**src/rtl/timer_pkg.sv**
```systemverilog
// Shared types and constants for the BCD countdown timer.
package timer_pkg;

   localparam int unsigned BCD_W         = 4;
   localparam int unsigned BCD_MAX       = 9;
   localparam int unsigned SEC_TENS_WRAP = 5;

   typedef enum logic [1:0] {
      IDLE   = 2'd0,
      RUN    = 2'd1,
      PAUSED = 2'd2,
      DONE   = 2'd3
   } state_t;

endpackage

```
**src/rtl/bcd_down_digit.sv**
```systemverilog
// One BCD display digit: loadable by shifting, decremented through a borrow chain.
module bcd_down_digit
   import timer_pkg::*;
#(
   parameter int unsigned WRAP = BCD_MAX
) (
   input  logic             clk,
   input  logic             clear,
   input  logic             shift,
   input  logic [BCD_W-1:0] shift_in,
   input  logic             borrow_in,
   output logic [BCD_W-1:0] digit,
   output logic             borrow_out_c
);

   // A digit at 0 that is asked to decrement wraps and passes the borrow on.
   assign borrow_out_c = borrow_in && (digit == '0);

   always_ff @(posedge clk) begin
      if (clear) begin
         digit <= '0;
      end else if (shift) begin
         digit <= shift_in;
      end else if (borrow_in) begin
         digit <= (digit == '0) ? BCD_W'(WRAP) : digit - BCD_W'(1);
      end
   end

endmodule

```
**src/rtl/bcd_countdown_timer.sv**
```systemverilog
// Keypad-loaded BCD countdown timer (mm..:ss) with run/pause/cancel control.
module bcd_countdown_timer
   import timer_pkg::*;
#(
   parameter int unsigned MIN_DIGITS = 1,
   parameter bit          TICK_EN    = 1'b1
) (
   input  logic                      clk,
   input  logic                      clear,
   input  logic [3:0]                data,
   input  logic                      load,
   input  logic                      start,
   input  logic                      pause,
   input  logic                      tick,
   output logic [3:0]                unidades,
   output logic [3:0]                dezenas,
   output logic [4*MIN_DIGITS-1:0]   minutos,
   output logic                      zero,
   output logic                      running,
   output logic                      done
);

   localparam int unsigned NDIG = MIN_DIGITS + 2;

   state_t           state_q, state_d;
   logic             done_d, shift, dec, cancel;
   logic             pause_eff, start_eff, load_eff, tick_eff, is_one;
   logic [BCD_W-1:0] dig       [NDIG];
   logic [BCD_W-1:0] shift_src [NDIG];
   logic [NDIG:0]    borrow;
   logic             underflow_unused;

   assign borrow[0]        = dec;
   assign shift_src[0]     = data;
   // Decrements only happen on a non-zero count, so the top borrow never fires.
   assign underflow_unused = borrow[NDIG];

   // Digit 0 = seconds units, 1 = seconds tens, 2.. = minutes (LSD first).
   for (genvar i = 0; i < NDIG; i++) begin : g_dig
      if (i > 0) begin : g_src
         assign shift_src[i] = dig[i-1];
      end
      bcd_down_digit #(
         .WRAP ((i == 1) ? SEC_TENS_WRAP : BCD_MAX)
      ) u_digit (
         .clk          (clk),
         .clear        (clear | cancel),
         .shift        (shift),
         .shift_in     (shift_src[i]),
         .borrow_in    (borrow[i]),
         .digit        (dig[i]),
         .borrow_out_c (borrow[i+1])
      );
   end

   assign unidades = dig[0];
   assign dezenas  = dig[1];
   for (genvar m = 0; m < MIN_DIGITS; m++) begin : g_min
      assign minutos[4*m +: 4] = dig[m+2];
   end

   // Count-state detection: all zero, and exactly 00:01.
   always_comb begin
      zero   = 1'b1;
      is_one = (dig[0] == BCD_W'(1));
      for (int unsigned i = 0; i < NDIG; i++) begin
         if (dig[i] != '0) zero = 1'b0;
      end
      for (int unsigned i = 1; i < NDIG; i++) begin
         if (dig[i] != '0) is_one = 1'b0;
      end
   end

   always_ff @(posedge clk) begin
      if (clear) begin
         state_q <= IDLE;
         running <= 1'b0;
         done    <= 1'b0;
      end else begin
         state_q <= state_d;
         running <= (state_d == RUN);
         done    <= done_d;
      end
   end

   // Only controls that are meaningful in the current state take part in the priority.
   always_comb begin
      state_d   = state_q;
      done_d    = 1'b0;
      shift     = 1'b0;
      dec       = 1'b0;
      cancel    = 1'b0;
      pause_eff = pause && (state_q == RUN || state_q == PAUSED);
      start_eff = start && ((state_q == IDLE && !zero) || state_q == PAUSED);
      load_eff  = load && (data <= BCD_W'(BCD_MAX)) &&
                  (state_q == IDLE || state_q == DONE);
      tick_eff  = (TICK_EN ? tick : 1'b1) && (state_q == RUN);

      if (pause_eff) begin
         if (state_q == RUN) begin
            state_d = PAUSED;
         end else begin
            state_d = IDLE;
            cancel  = 1'b1;
         end
      end else if (start_eff) begin
         state_d = RUN;
      end else if (load_eff) begin
         shift   = 1'b1;
         state_d = IDLE;
      end else if (tick_eff) begin
         dec = 1'b1;
         if (is_one) begin
            state_d = DONE;
            done_d  = 1'b1;
         end
      end
   end

endmodule

```
**config.mk**
```make
export PLATFORM = ihp-sg13g2
export DESIGN_NAME = bcd_countdown_timer
export DESIGN_NICKNAME = d
export VERILOG_FILES = /design/src/rtl/timer_pkg.sv /design/src/rtl/bcd_down_digit.sv /design/src/rtl/bcd_countdown_timer.sv
export SDC_FILE = /design/constraint.sdc
export NUM_CORES = 1
export LEC_CHECK = 0
export BUFFER_PORTS_ARGS = -buffer_cell sg13g2_buf_2
export CORE_MARGIN = 22
export CORE_UTILIZATION = 35
export CTS_CLUSTER_SIZE = 8
export DETAILED_ROUTE_END_ITERATION = 12
export PLACE_DENSITY = 0.56
export SLEW_MARGIN = 20
export SYNTH_ARGS = -nofsm -noshare
export SYNTH_HDL_FRONTEND = slang
export SYNTH_SLANG_ARGS = --single-unit
```
**constraint.sdc**
```tcl
create_clock -name clk -period 1.4 [get_ports clk]
set_input_delay 0.21 -clock clk [delete_from_list [all_inputs] [get_ports clk]]
set_output_delay 0.21 -clock clk [all_outputs]
set_load 0.02 [all_outputs]
```
==> impl_results.md <==
* Total GRT Usage at 0.0427
* ANT nets after route at 0
* Fill count at 344
* CP Capture Type: register
* Power per cell area at 778 nW/um2
* Area of the die at 13800 um2
* Post-detail-place hpwl at 3280 um
* Metal3 Use GR at 0.0638
* Post-route cell area at 2300 um2
* 1st-pass router iterations at 4
* Arrival time at the worst endpoint at 1.40 ns
* Switching power at 597 uW
* Well Taps at 0
* Area growth, synth to finish at 22.2%
* Clk slew on worst S/H paths at 0.04 ns
* Register share of total power at 0.461
* Synthesized area per cell at 14.7 um2
* Nets at 190
* Sequential-to-total area share from yosys stat at 0.416
* #FFs+latches synth at 16
* Clock Power Share at 0.131
* Fin crit share at 0.956
* Setup TNS at 0 ns
* Post-CTS Resized at 0
* Fin. max-slew vios at 0
* Logic pwr share at 0.408
* Primary FF master, synth: dfrbpq_1
* Synth area leader: dfrbpq_1
* Max-cap violation count at 0
* Drt wl/cell at 22.8 um
* Unique masters post-synth at 28
* DR vias at 1012
* Class of the worst hold path: input pin to register
* GR Util Metal4 at 0
* Area share of the largest cell type after synthesis at 0.416
* Largest vdd supply drop at 0.00309 V
* Cells on Worst Hold Path at 2
* Leakage Power at 188 nW
* Ports at 25
* Critical Path Most Common Cell: or4_1
* Post-DP Area at 2230 um2
* Routability cong. at 0.502
* Core Box Area at 5240 um2
* Clock Latency Late Sink at 0.19 ns
* Vias in the first global route at 1032
* Row Count at 19
* Final setup fails at 0
* Post-route total power at 1.79 mW
* Critical Path Fanout Max at 8
* IO buf count at 24
* Metal2 Usage GRT at 0.113
* Startpoint types: register
* Final hold violations at 0
* Remaining Overflow, GRT at 0
* DRT Wirelength at 4050 um
* Clock sinks at 16
* CP cell instances: or4_1 > or4_1 > a21o_1 > buf_1 > o21ai_1 > a21oi_1
* Worst-Margin Slew at 0.259 ns
* Initial antenna violation count at 0
* Initial core utilization at 0.360
* Total internal power at 1.20 mW
* First-pass GRT wire length at 6290 um
* Fmax at 747 MHz
* Longest Clk Path Bufs at 2
* Largest net degree at the start of global routing at 9
* Mapped cell area at 1890 um2
* Fraction of layout cells with a size suffix above 1 at 0.174
* Outcome: completed
* Max-fanout violation count at 0
* CTS tree: built
* Reg2reg path depth at 6
* Req. time, crit path at 1.46 ns
* Hold_sp: clear
* Slowest-stage cell, CP: or4_1
* Final Skew at 0.00450 ns
* Via/cell ratio at 5.69
* Worst R2R Start: g_dig[2].u_digit.digit[0]
* GR peak layer: Metal2
* Antenna Cells at 0
* # DRC at 0
* Minimum period implied by the final worst setup slack at 1.34 ns
* Hold buffer count at CTS at 0
* Launch point of the worst path: g_dig[2].u_digit.digit[0]
* Slew margin rel. at 0.897
* Cells after synthesis at 128
* Die W at 117 um
* Sw Ratio at 0.333
* Ys Warns at 1
* Worst setup path category: register to register
* Die height at 117 um
* Initial DRC Count at 74
* Top cells by area, synth: dfrbpq_1 42%, a21oi_1 6.7%, o21ai_1 5.3%
* Total CTS buffers at 5
* RSZ-0062 raised after global routing: false
* Root Driver: buf_4
* H-tree Lvls at 2
* Slowest cell delay on critical path at 0.28 ns
==> layout by cell type, fill, tap and decap left out, types with 7 or more instances in the layout <==
cell type,instances
o21ai_1,11
nand2_1,11
dfrbpq_1,16
nor3_1,7
buf_2,24
a21oi_1,14
tiehi,16
nor2_1,13
buf_1,10
==> path summary, 6_finish.rpt <==
| kind | end | slack [ns] |
|---|---|---|
| worst max-delay path | g_dig[1].u_digit.digit[2] | 0.06 |
| worst min register to register | g_dig[1].u_digit.digit[3] | 0.36 |
| worst min-delay path | state_q[1] | 0.17 |
| worst max register to register | g_dig[1].u_digit.digit[2] | 0.06 |
==> worst max-delay path, delay by kind of cell, from the launching register on <==
family	cells	cell delay, ns
buf+inv	1	0.14
flops	1	0.22
compound gates	3	0.33
simple gates	2	0.52
==> area by class of cell <==
| cell class | instances | area [um2] | area share |
|---|---|---|---|
| Clock buffer | 5 | 72.6 | 0.0315 |
| Tie cell | 16 | 116 | 0.0504 |
| Sequential cell | 16 | 784 | 0.340 |
| Timing Repair Buffer | 34 | 290 | 0.126 |
| Inverter | 3 | 16.3 | 0.00709 |
| Multi-Input combinational cell | 104 | 1030 | 0.445 |
==> power by group through the flow <==
stage	sequential, mW	clock, mW	combinational [mW]
5_1_grt	0.837	0.261	0.809
3_5_place_dp	0.832	0	0.733
2_1_floorplan	0.895	0	0.454
4_1_cts	0.826	0.244	0.736
3_3_place_gp	0.830	0	0.730
6_report	0.826	0.234	0.732
==> per-layer routing <==
layer	vias to the layer above	wire length (um)
Metal4	2	86
Metal2	434	2260
Metal3	24	1680
Metal1	552	-
Metal5	-	26
==> cell usage after synthesis, types with 3 or more instances <==
master / instances
or4_1: 5
nor3_1: 7
nor2_1: 13
xor2_1: 3
dfrbpq_1: 16
nand4_1: 3
a21oi_1: 14
a21o_1: 3
inv_1: 3
o21ai_1: 11
nand3b_1: 3
nor2b_1: 5
nand2b_1: 5
nand2_1: 11
or2_1: 3
nand3_1: 5
==> stage by stage <==
stage | hold WS, ns | setup WS [ns] | utilization | cells
floorplan | 0.263 | 0.0740 | - | 143
global placement | 0.348 | 0.109 | 0.426 | 173
detailed placement | 0.354 | 0.0611 | 0.426 | 173
CTS | 0.170 | 0.0494 | 0.440 | 178
global route | 0.167 | 0.00682 | 0.440 | 178
finish | 0.173 | 0.0621 | 0.440 | 178
==> state kept, by name, summed over array words and instances (netlist names) <==
register and count:
done 1, g_dig.u_digit.digit 12, running 1, state_q 2
==> repair_timing <==
| action | CTS | global route |
|---|---|---|
| setup buffers | 0 | 0 |
| endpoints found under the hold margin | 0 | 0 |
| endpoints found under the setup margin | 0 | 9 |
==> kinds of logic (layout without fill, tap and decap cells) <==
family                 Yosys count  after routing  share of synthesized area
AO/OA/AOI/OAI                   33             33                      0.175
XOR/XNOR                         5              5                     0.0385
buffers and inverters            7             42                     0.0366
flip-flops                      16             16                      0.416
multiplexers                     1              1                    0.00963
other                            1             16                    0.00385
AND/OR/NAND/NOR                 65             65                      0.321
Note: power is estimated with default switching activity, not from simulation.
